File: src/rtl/if_fetch_ctrl.sv
// Instruction-fetch sequencer: owns the PC, fetches from a combinational instruction memory
// into the IF/ID register under valid/ready, with redirect, boot hold and misaligned-PC fault.
module if_fetch_ctrl #(
    parameter int unsigned                   PC_WIDTH_LENGTH   = 32,
    parameter int unsigned                   INST_WIDTH_LENGTH = 32,
    parameter logic [PC_WIDTH_LENGTH-1:0]    RESET_PC          = '0,
    parameter int unsigned                   BOOT_CYCLES       = 4,
    parameter int unsigned                   CNT_W             = 16
) (
    input  logic                         clk,
    input  logic                         rst_n,
    output logic [PC_WIDTH_LENGTH-1:0]   imem_addr,
    input  logic [INST_WIDTH_LENGTH-1:0] imem_inst,
    input  logic                         redirect_valid,
    input  logic [PC_WIDTH_LENGTH-1:0]   redirect_pc,
    input  logic                         id_ready,
    output logic                         id_valid,
    output logic [INST_WIDTH_LENGTH-1:0] id_inst,
    output logic [PC_WIDTH_LENGTH-1:0]   id_pc,
    output logic                         fault,
    output logic [PC_WIDTH_LENGTH-1:0]   fault_pc,
    output logic [CNT_W-1:0]             inst_count
);

    localparam int unsigned BootW = (BOOT_CYCLES > 1) ? $clog2(BOOT_CYCLES) : 1;
    localparam logic [BootW-1:0] BootLast = BootW'(BOOT_CYCLES - 1);

    typedef enum logic [1:0] {
        StBoot,
        StRun,
        StFault
    } state_e;

    state_e                         r_state, w_state_d;
    logic [BootW-1:0]               r_boot_cnt, w_boot_cnt_d;
    logic [PC_WIDTH_LENGTH-1:0]     r_pc, w_pc_d;
    logic                           r_id_valid, w_id_valid_d;
    logic [INST_WIDTH_LENGTH-1:0]   r_id_inst, w_id_inst_d;
    logic [PC_WIDTH_LENGTH-1:0]     r_id_pc, w_id_pc_d;
    logic [PC_WIDTH_LENGTH-1:0]     r_fault_pc, w_fault_pc_d;
    logic [CNT_W-1:0]               r_inst_count, w_inst_count_d;

    logic w_slot_free;
    logic w_aligned;
    logic w_in_run;
    logic w_redirect_taken;
    logic w_fire;
    logic w_misalign;
    logic w_deliver;

    assign w_slot_free      = !r_id_valid || id_ready;
    assign w_aligned        = (r_pc[1:0] == 2'b00);
    assign w_in_run         = (r_state == StRun);
    // Redirects during boot only move the PC; they never leave BOOT early.
    assign w_redirect_taken = redirect_valid && (r_state != StBoot);
    assign w_fire           = w_in_run && w_slot_free && !redirect_valid && w_aligned;
    assign w_misalign       = w_in_run && w_slot_free && !redirect_valid && !w_aligned;
    assign w_deliver        = r_id_valid && id_ready;

    // State register
    always_ff @(posedge clk or negedge rst_n) begin
        if (!rst_n) begin
            r_state <= StBoot;
        end else begin
            r_state <= w_state_d;
        end
    end

    // Next-state logic
    always_comb begin
        w_state_d = r_state;
        unique case (r_state)
            StBoot: begin
                if (r_boot_cnt == BootLast) begin
                    w_state_d = StRun;
                end
            end
            StRun: begin
                if (redirect_valid) begin
                    w_state_d = StRun;
                end else if (w_misalign) begin
                    w_state_d = StFault;
                end
            end
            StFault: begin
                if (redirect_valid) begin
                    w_state_d = StRun;
                end
            end
            default: w_state_d = StBoot;
        endcase
    end

    // Outputs
    always_comb begin
        imem_addr  = r_pc;
        id_valid   = r_id_valid;
        id_inst    = r_id_inst;
        id_pc      = r_id_pc;
        fault      = (r_state == StFault);
        fault_pc   = r_fault_pc;
        inst_count = r_inst_count;
    end

    // Datapath next values
    always_comb begin
        w_boot_cnt_d   = r_boot_cnt;
        w_pc_d         = r_pc;
        w_id_valid_d   = r_id_valid;
        w_id_inst_d    = r_id_inst;
        w_id_pc_d      = r_id_pc;
        w_fault_pc_d   = r_fault_pc;
        w_inst_count_d = r_inst_count;

        if (r_state == StBoot) begin
            w_boot_cnt_d = r_boot_cnt + BootW'(1);
            if (redirect_valid) begin
                w_pc_d = redirect_pc;
            end
        end

        if (w_redirect_taken) begin
            // Flush wins even when decode accepts the word this cycle.
            w_pc_d       = redirect_pc;
            w_id_valid_d = 1'b0;
        end else if (w_fire) begin
            w_id_valid_d = 1'b1;
            w_id_inst_d  = imem_inst;
            w_id_pc_d    = r_pc;
            w_pc_d       = r_pc + PC_WIDTH_LENGTH'(4);
        end else if (w_misalign) begin
            w_id_valid_d = 1'b0;
            w_fault_pc_d = r_pc;
        end else if (r_state == StFault) begin
            w_id_valid_d = 1'b0;
        end

        if (w_deliver) begin
            w_inst_count_d = r_inst_count + CNT_W'(1);
        end
    end

    always_ff @(posedge clk or negedge rst_n) begin
        if (!rst_n) begin
            r_boot_cnt   <= '0;
            r_pc         <= RESET_PC;
            r_id_valid   <= 1'b0;
            r_id_inst    <= '0;
            r_id_pc      <= '0;
            r_fault_pc   <= '0;
            r_inst_count <= '0;
        end else begin
            r_boot_cnt   <= w_boot_cnt_d;
            r_pc         <= w_pc_d;
            r_id_valid   <= w_id_valid_d;
            r_id_inst    <= w_id_inst_d;
            r_id_pc      <= w_id_pc_d;
            r_fault_pc   <= w_fault_pc_d;
            r_inst_count <= w_inst_count_d;
        end
    end

endmodule
File: config.mk
export PLATFORM = ihp-sg13g2
export DESIGN_NAME = if_fetch_ctrl
export DESIGN_NICKNAME = d
export VERILOG_FILES = /design/src/rtl/if_fetch_ctrl.sv
export SDC_FILE = /design/constraint.sdc
export NUM_CORES = 1
export LEC_CHECK = 0
export ABC_AREA = 1
export BUFFER_PORTS_ARGS = -buffer_cell sg13g2_buf_2
export CORE_ASPECT_RATIO = 0.5
export CORE_MARGIN = 30
export CORE_UTILIZATION = 52
export CTS_BUF_LIST = sg13g2_buf_8 sg13g2_buf_16
export DETAILED_ROUTE_END_ITERATION = 12
export PLACE_DENSITY = 0.88
export SLEW_MARGIN = 20
export SYNTH_ARGS = -nofsm -noshare
export SYNTH_HDL_FRONTEND = slang
export SYNTH_SLANG_ARGS = --single-unit
File: constraint.sdc
create_clock -name clk -period 2.4 [get_ports clk]
set_input_delay 0.24 -clock clk [delete_from_list [all_inputs] [get_ports clk]]
set_output_delay 0.24 -clock clk [all_outputs]
set_load 0.03 [all_outputs]
==> impl_metrics.toml, run 1 <==
[run_status]
status = "finished with violations"
violations = "fanout limit"

[layout]
antenna_cells_inserted = 0
fin_nets = 990
post_route_cells_drive_above_1_share_pct = 29.2
layout_commonest_cell = "sg13g2_buf_2"
fillCellCount = 886
most-common-layout-cells = "sg13g2_buf_2, sg13g2_dfrbpq_1, sg13g2_nor2_1"
area_growth_syn_to_layout_pct = 32.9
post-route-util_pct = 71.4
layoutNonFillerInstCount = 931

[sta]
finalHoldWorstSlack_ps = 43.2
max_slew.worst_pin.slew_ps = 431
worst_slew_margin_rel_pct = 82.8
fmaxAchievable_mhz = 442
grt_setup_unrepaired = "no"
timing.setup.tns_ps = 0
worst_clock_skew_ps = 11.1
final_period_minus_worst_setup_slack_ps = 2260
hold_violations = 0
setup_violators_final = 0
final_min_period_over_clock_period_pct = 94.3
drv_fanout = 1
timing.final.max_slew_violations = 0

[grt]
global_route_wire_length_before_repair_mm = 44.6
antenna_violations_before_repair = 0
grt_pass1_vias = 5690
gr-total-overflow = 0
global_route.usage.total_pct = 8.89
grt_max_degree = 17

[critical_path]
slowest_stage = "sg13g2_nand4_1"
critical_path_cell_count = 15
cpMostUsedCell = "sg13g2_nor3_2"
critical-path-top-delay-family = "simple AND/OR/NAND/NOR gates"
regToRegStartpoint = "imem_addr[3]$_DFFE_PN0P_"
ff2ff_setup_slack_ps = 140
worst-path-buf-inv = 2
criticalPathCategory = "flop to flop"
timing.rr.end = "imem_addr[31]$_DFFE_PN0P_"
timing.reg2reg.worst_path_depth = 15
worstPathMaxFanout = 6
max_stage_delay_ps = 260
crit_path_start_kind = "flop"
critical_path_required_ps = 2640
critPathArrivalTime_ps = 2510
crit_chain = "nand3_1, nor3_2, nand4_1, buf_2, buf_1, nor3_2, nand4_1, nor3_2, nand4_1, nor3_2, nand2_2, nor2_2, nand3_1, nor2b_1, nor2b_2"
worst_setup_path_end_kind = "flop"

[clock_tree]
clock-root-buffer = "sg13g2_buf_8"
max-clock-path-buffers = 3
cts.clk_slew.worst_paths_ps = 30
cts_tree = "done"
clkLatencyLatePin_ps = 370
clock_tree_sinks = 149
htree_levels = 5
number_of_buffers_inserted_during_clock_tree_synthesis = 49
ctsHoldBuffers = 0

[placement]
placedCellCount = 869
numPortBuffers = 213
finalWeightedCongestion = 0.543
dpl.hpwl_mm = 23.9

[floorplan]
initial_utilization_pct = 53.7
chipWidth_um = 271
tap_cells = 0
core.rowCount = 27
num_io_pins = 214
chipHeight_um = 165
design.die.area_um2 = 44700
fp.coreArea_um2 = 21500

[min_path]
timing.hold.worst_endpoint = "imem_addr[0]$_DFFE_PN0P_"
hold_class = "primary input to flop"
timing.hold.worst_path_depth = 3
hold_path.startpoint = "redirect_pc[0]"

[routing]
detail_route.iter0.violations = 549
metal2Wirelength_mm = 17.8
routed_wl_mm = 30.9
via_count = 5891
route.detailed.drc = 0
detail_route.vias_per_cell = 6.33
drt_pre_antenna_iters = 5
route.metal3.wl_mm = 10.8
drtAntennaViolNets = 0
maxUsedRoutingLayer = "Metal5"
wl_metal4_mm = 2.26
wl_per_cell_um = 33.2

[synthesis]
netlist-cell-type-count = 27
synth_seq_cells = 149
yosys_warnings = 1
synth_cells = 616
synthesis.nets = 684
mappedNetlistArea_um2 = 11500
synthesis.area_per_instance_um2 = 18.7
seq_total_area_yosys_pct = 63.3

[power_and_ir_drop]
totalPowerFinal_mw = 10.6
vdd_drop_max_v = 0.00652
power-per-cell-area_nw_per_um2 = 689
static-leakage-power_nw = 517

[flow_run]
maxCapViolations = 0
worst reg2reg max path: stages, from the launching register on:
cell	delay, ps
sg13g2_dfrbpq_1	240
sg13g2_nand3_1	180
sg13g2_nor3_2	170
sg13g2_nand4_1	140
sg13g2_buf_2	110
sg13g2_buf_1	80
sg13g2_nor3_2	80
sg13g2_nand4_1	160
sg13g2_nor3_2	160
sg13g2_nand4_1	260
sg13g2_nor3_2	210
sg13g2_nand2_2	90
sg13g2_nor2_2	80
sg13g2_nand3_1	80
sg13g2_nor2b_1	90
sg13g2_nor2b_2	40
where the power goes:
part | internal, mW | switching, mW
combinational | 0.936 | 1.78
clock | 1.99 | 0.869
sequential | 4.62 | 0.368
total | 7.54 | 3.02
sequential cells by signal, summed over array words and instances, names as in the netlist:
signal and flops:
imem_addr 32, r_boot_cnt 2, id_inst 32, fault_pc 32, inst_count 16, r_state 2
id_pc 32, id_valid 1
how the worst max path moves through the flow:
stage / startpoint / to / slack [ps]
floorplan: imem_addr[3]$_DFFE_PN0P_ / imem_addr[31]$_DFFE_PN0P_ / 420
global placement: imem_addr[3]$_DFFE_PN0P_ / imem_addr[31]$_DFFE_PN0P_ / 380
detailed placement: imem_addr[3]$_DFFE_PN0P_ / imem_addr[29]$_DFFE_PN0P_ / 190
CTS: imem_addr[3]$_DFFE_PN0P_ / imem_addr[31]$_DFFE_PN0P_ / 160
global route: imem_addr[3]$_DFFE_PN0P_ / imem_addr[29]$_DFFE_PN0P_ / 4
finish: imem_addr[3]$_DFFE_PN0P_ / imem_addr[31]$_DFFE_PN0P_ / 140
Yosys cell counts, drive strengths merged:
library cell	count	share of area [%]
dfrbpq	149	63
nor2	91	5.8
a21oi	76	6.0
nand2	60	3.8
inv	57	2.7
mux2	35	5.5
buf	29	1.9
o21ai	25	2.0
nand3	20	1.6
a22oi	16	1.5
xnor2	12	1.5
nor2b	11	0.90
nor3	11	1.1
nand4	7	0.66
xor2	5	0.63
a21o	4	0.44
a221oi	2	0.25
and2	2	0.16
nand2b	2	0.16
nor4	1	0.094
or2	1	0.079
final cells by class:
type / instances / area [um2] / area share, %
flip-flops and latches: 149 / 7300 / 47.6
multi-input cells: 381 / 3710 / 24.2
repair buffers: 284 / 2450 / 16.0
clock buffers: 49 / 1500 / 9.81
inverters: 57 / 310 / 2.02
clock inverters: 11 / 59.9 / 0.391
repair_timing:
item                       4_1_cts  5_1_grt
setup buffers                    0        2
resized for setup                0        0
setup endpoints to repair        0        1
kinds of logic after synthesis:
family                    share of synthesized area, %
buffers and inverters                             4.58
xor gates and xnor gates                          2.14
and+or+nand+nor                                   14.3
DFF                                               63.3
muxes                                             5.54
AOI/OAI and AO/OA                                 10.1
through the flow:
step / instance area (um2) / worst slack, ps
after floorplan: 11500 / 423
after global placement: 13700 / 378
after detailed placement: 13700 / 192
after CTS: 15300 / 156
after global routing: 15300 / 4.42
final: 15300 / 136
routing by layer:
metal / up-vias / global-route usage (%)
Metal1: 2800 / -
Metal2: 2782 / 25.8
Metal3: 307 / 11.1
Metal4: 2 / 0.586
Metal5: - / 0
No activity file was read; power rests on OpenSTA's default activity.
==> inputs of run 2 (changes only) <==
- CORE_MARGIN: 30 -> 20
==> run 2 against run 1 <==
The flow still finishes with violations (fanout limit). Total power shrank 0.36%. Count of clock-buffer cells in the layout is the same. Flip-flop and latch count is the same. Non-clock buffer count grew 1. Clock power is essentially flat. Via count shrank 3.1%. Global-route usage grew 1.2 points. Utilization grew 0.093 points. Final cell count grew 0.11%. Hold slack gained 12 ps. First-iteration DRC count shrank 3.3%.
==> impl_metrics.toml, run 2 (synthesis gave the netlist of run 1 again) <==
[run_status]
status = "finished with violations"
violations = "fanout limit"

[clock_tree]
ctsHoldBuffers = 0
post-cts-setup-buffer-count = 0
number_of_buffers_inserted_during_clock_tree_synthesis = 49
cts.clk_slew.worst_paths_ps = 30
clock_tree_sinks = 149
clock-root-buffer = "sg13g2_buf_8"
cts_tree = "done"
post_cts.resized_instances = 0
clkLatencyLatePin_ps = 360
htree_levels = 5
max-clock-path-buffers = 3

[critical_path]
timing.reg2reg.worst_path_depth = 16
critPathArrivalTime_ps = 2440
criticalPathCategory = "flop to flop"
worst_setup_path_end_kind = "flop"
regToRegStartpoint = "imem_addr[4]$_DFFE_PN0P_"
ff2ff_setup_slack_ps = 200
critical_path_required_ps = 2640
worstPathMaxFanout = 5
timing.rr.end = "imem_addr[31]$_DFFE_PN0P_"
crit_path_start_kind = "flop"

[routing]
wl_per_cell_um = 30.7
routed_wl_mm = 28.6
route.detailed.drc = 0
drtAntennaViolNets = 0
drt_pre_antenna_iters = 5
detail_route.iter0.violations = 531
via_count = 5709
detail_route.vias_per_cell = 6.13

[min_path]
hold_class = "primary input to flop"
timing.hold.worst_path_depth = 3
hold_path.startpoint = "redirect_pc[0]"
timing.hold.worst_endpoint = "imem_addr[0]$_DFFE_PN0P_"

[placement]
placedCellCount = 867
finalWeightedCongestion = 0.530
placed_area_um2 = 13700
numPortBuffers = 213
dpl.hpwl_mm = 21.4

[layout]
layout_commonest_cell = "sg13g2_buf_2"
fillCellCount = 923
area_growth_syn_to_layout_pct = 33.1
storage_cell_area_um2 = 7300
most-common-layout-cells = "sg13g2_buf_2, sg13g2_dfrbpq_1, sg13g2_nor2_1"
post_route_cells_drive_above_1_share_pct = 29.6
antenna_cells_inserted = 0
layoutNonFillerInstCount = 932
finalInstanceArea_um2 = 15300
fin_nets = 991
multiInputGateArea_um2 = 3710

[grt]
gr-total-overflow = 0
grt_max_degree = 17
antenna_violations_before_repair = 0
global_route_wire_length_before_repair_mm = 42.6
grt_pass1_vias = 5645
global_route.usage.total_pct = 10.1

[sta]
final_period_minus_worst_setup_slack_ps = 2200
drv_fanout = 1
worst_clock_skew_ps = 8.12
max_slew.worst_pin.slew_ps = 361
grt_setup_unrepaired = "no"
finalHoldWorstSlack_ps = 55.2
timing.final.max_slew_violations = 0
setup_violators_final = 0
hold_violations = 0
fmaxAchievable_mhz = 455
timing.setup.tns_ps = 0
worst_slew_margin_rel_pct = 85.6
final_min_period_over_clock_period_pct = 91.6

[power_and_ir_drop]
vdd_drop_max_v = 0.00778
power-per-cell-area_nw_per_um2 = 686
static-leakage-power_nw = 510
totalPowerFinal_mw = 10.5

[flow_run]
maxCapViolations = 0

[floorplan]
tap_cells = 0
chipWidth_um = 251
num_io_pins = 214
core.rowCount = 27
fp.coreArea_um2 = 21500
initial_utilization_pct = 53.7
chipHeight_um = 145
design.die.area_um2 = 36400
run 2: cell count changes in the layout (fill, tap and decap cells not counted), sizes merged:
cell,change
buf,+1
run 2: power by group:
group / total (mW) / internal (mW) / switching, mW
logic: 2.67 / 0.937 / 1.74
registers: 5.00 / 4.62 / 0.382
clock network: 2.85 / 1.99 / 0.863
run 2: worst max-delay path by stage:
stage          cells past startpoint                   endpoint                startpoint
3_3_place_gp                      13  imem_addr[31]$_DFFE_PN0P_  imem_addr[3]$_DFFE_PN0P_
2_1_floorplan                     14  imem_addr[31]$_DFFE_PN0P_  imem_addr[3]$_DFFE_PN0P_
5_1_grt                           16  imem_addr[29]$_DFFE_PN0P_  imem_addr[3]$_DFFE_PN0P_
3_5_place_dp                      13  imem_addr[31]$_DFFE_PN0P_  imem_addr[3]$_DFFE_PN0P_
4_1_cts                           14  imem_addr[29]$_DFFE_PN0P_  imem_addr[3]$_DFFE_PN0P_
6_report                          16  imem_addr[31]$_DFFE_PN0P_  imem_addr[4]$_DFFE_PN0P_
run 2: critical path: stages (launching register included):
cell             delay (ps)
sg13g2_dfrbpq_1         230
sg13g2_nand3_1          110
sg13g2_buf_4            100
sg13g2_nor3_2           120
sg13g2_nand4_1          130
sg13g2_buf_2            120
sg13g2_buf_1             80
sg13g2_nor3_2            70
sg13g2_nand4_1          150
sg13g2_nor3_2           150
sg13g2_nand4_1          210
sg13g2_nor3_2           220
sg13g2_nand2_2          110
sg13g2_nor2_2            80
sg13g2_nand3_1           70
sg13g2_nor2b_1           90
sg13g2_nor2b_2           40
run 2: layer usage:
metal	wire [um]	global-route usage [%]
Metal4	1460	0.371
Metal5	55	0
Metal3	10500	13.2
Metal2	16600	28.6
run 2: final cells by class:
type,instances,area share [%]
clock buffer,49,9.80
multi-input combinational,381,24.1
sequential,149,47.6
clock inverter,11,0.390
inverter,57,2.02
timing repair buffer,285,16.1
run 2: metrics by stage:
step                      util (%)  worst slack (ps)
after floorplan                  -               423
after global placement        64.0               364
after detailed placement      64.0               205
after CTS                     71.3              74.0
after global routing          71.5              20.3
final                         71.5               202
==> inputs of run 3 (changes only) <==
- CORE_UTILIZATION: 52 -> 47
- PLACE_DENSITY: 0.88 -> 0.81
- SKIP_LAST_GASP: not set -> 1
==> run 3 against run 2 <==
The run still ends with fanout limit unresolved. Critical path depth fell by 4. Highest routed layer is now Metal4. Sequential share of layout area rose by 0.18 points. Hold slack worse by 9.2 ps. Register-to-register slack got worse by 60 ps. Maximum frequency shrank 2.6%. Final cell count shrank 0.64%. Routed wire length decreased by 1.4%. Utilization shrank 6.2 points. Clock power about the same.
==> impl_metrics.toml, run 3 (synthesis gave the netlist of run 1 again) <==
[layout]
post-route-util_pct = 65.3
antenna_cells_inserted = 0
finalInstanceArea_um2 = 15300
fin_nets = 985
area_growth_syn_to_layout_pct = 32.6
post_route_cells_drive_above_1_share_pct = 29.3
layoutNonFillerInstCount = 926
most-common-layout-cells = "sg13g2_buf_2, sg13g2_dfrbpq_1, sg13g2_nor2_1"
layout_commonest_cell = "sg13g2_buf_2"

[sta]
timing.final.max_slew_violations = 0
hold_violations = 0
setup_violators_final = 0
max_slew.worst_pin.slew_ps = 458
drv_fanout = 1
timing.setup.tns_ps = 0
finalWorstSetupSlack_ps = 145
fmaxAchievable_mhz = 443
grt_setup_unrepaired = "no"
final_period_minus_worst_setup_slack_ps = 2260
worst_slew_margin_rel_pct = 81.7
final_min_period_over_clock_period_pct = 94.0
worst_clock_skew_ps = 6.82
finalHoldWorstSlack_ps = 46.0

[power_and_ir_drop]
static-leakage-power_nw = 630
power-per-cell-area_nw_per_um2 = 687
totalPowerFinal_mw = 10.5
vdd_drop_max_v = 0.00560

[clock_tree]
post-cts-setup-buffer-count = 0
htree_levels = 5
clock_tree_sinks = 149
clkLatencyLatePin_ps = 360
number_of_buffers_inserted_during_clock_tree_synthesis = 49
max-clock-path-buffers = 3
post_cts.resized_instances = 0
ctsHoldBuffers = 0
cts.clk_slew.worst_paths_ps = 30
cts_tree = "done"
clock-root-buffer = "sg13g2_buf_8"

[floorplan]
core.rowCount = 28
design.die.area_um2 = 39400
chipHeight_um = 151
tap_cells = 0
num_io_pins = 214
fp.coreArea_um2 = 23400
initial_utilization_pct = 49.2
chipWidth_um = 262

[routing]
routed_wl_mm = 28.2
via_count = 5583
detail_route.iter0.violations = 404
route.detailed.drc = 0
wl_per_cell_um = 30.5
drt_pre_antenna_iters = 5
detail_route.vias_per_cell = 6.03
drtAntennaViolNets = 0

[critical_path]
crit_chain = "nand3_1, nor3_2, nand4_1, nor3_2, nand4_1, nor3_2, nand4_1, nor3_2, inv_1, o21ai_1, nand3_1, a21oi_1"
critPathArrivalTime_ps = 2480
criticalPathCategory = "flop to flop"
crit_path_start_kind = "flop"
timing.reg2reg.worst_path_depth = 12
max_stage_delay_ps = 250
regToRegStartpoint = "imem_addr[3]$_DFFE_PN0P_"
cpMostUsedCell = "sg13g2_nor3_2"
worst_setup_path_end_kind = "flop"
slowest_stage = "sg13g2_nand4_1"
ff2ff_setup_slack_ps = 140
worstPathMaxFanout = 6
critical_path_required_ps = 2630
timing.rr.end = "imem_addr[28]$_DFFE_PN0P_"

[placement]
finalWeightedCongestion = 0.541
placedCellCount = 866
placed_area_um2 = 13700
dpl.hpwl_mm = 21.9
numPortBuffers = 213
place_ws_ps = 259

[run_status]
status = "finished with violations"
violations = "fanout limit"

[min_path]
hold_path.startpoint = "redirect_pc[0]"
timing.hold.worst_endpoint = "imem_addr[0]$_DFFE_PN0P_"
hold_class = "primary input to flop"
timing.hold.worst_path_depth = 3

[grt]
grt_max_degree = 17
global_route_wire_length_before_repair_mm = 42.1
antenna_violations_before_repair = 0
grt_pass1_vias = 5667
global_route.usage.total_pct = 9.29
gr-total-overflow = 0

[flow_run]
maxCapViolations = 0
run 3: area by class of cell:
class / count / area (um2)
Inverter: 57 / 310
Multi-Input combinational cell: 381 / 3710
Clock inverter: 11 / 59.9
Clock buffer: 49 / 1500
Fill cell: 1098 / 8130
Timing Repair Buffer: 279 / 2410
Sequential cell: 149 / 7300
run 3: power by group:
group          total, mW  internal, mW  switching [mW]
registers           4.98          4.62           0.360
clock network       2.87          1.99           0.881
logic               2.65         0.933            1.72
total               10.5          7.54            2.96
run 3: per-layer routing:
layer / global-route usage [%] / wire length (um) / share of wire [%]
Metal5: 0 / 0 / 0
Metal4: 0.322 / 1290 / 4.6
Metal3: 12.1 / 10300 / 36
Metal2: 26.8 / 16700 / 59
run 3: worst max path at each step:
stage | slack [ps] | startpoint | endpoint
2_1_floorplan | 420 | imem_addr[3]$_DFFE_PN0P_ | imem_addr[31]$_DFFE_PN0P_
6_report | 140 | imem_addr[3]$_DFFE_PN0P_ | imem_addr[28]$_DFFE_PN0P_
3_3_place_gp | 350 | imem_addr[3]$_DFFE_PN0P_ | imem_addr[31]$_DFFE_PN0P_
3_5_place_dp | 260 | imem_addr[3]$_DFFE_PN0P_ | imem_addr[31]$_DFFE_PN0P_
5_1_grt | 5 | imem_addr[3]$_DFFE_PN0P_ | imem_addr[28]$_DFFE_PN0P_
4_1_cts | 190 | imem_addr[3]$_DFFE_PN0P_ | imem_addr[28]$_DFFE_PN0P_
run 3: worst max-delay path, delay by kind of cell, from the launching register on:
kind                   cells  cell delay (ps)
and+or+nand+nor            9             1560
DFF                        1              240
AOI/OAI and AO/OA          2              230
buffers and inverters      1               90
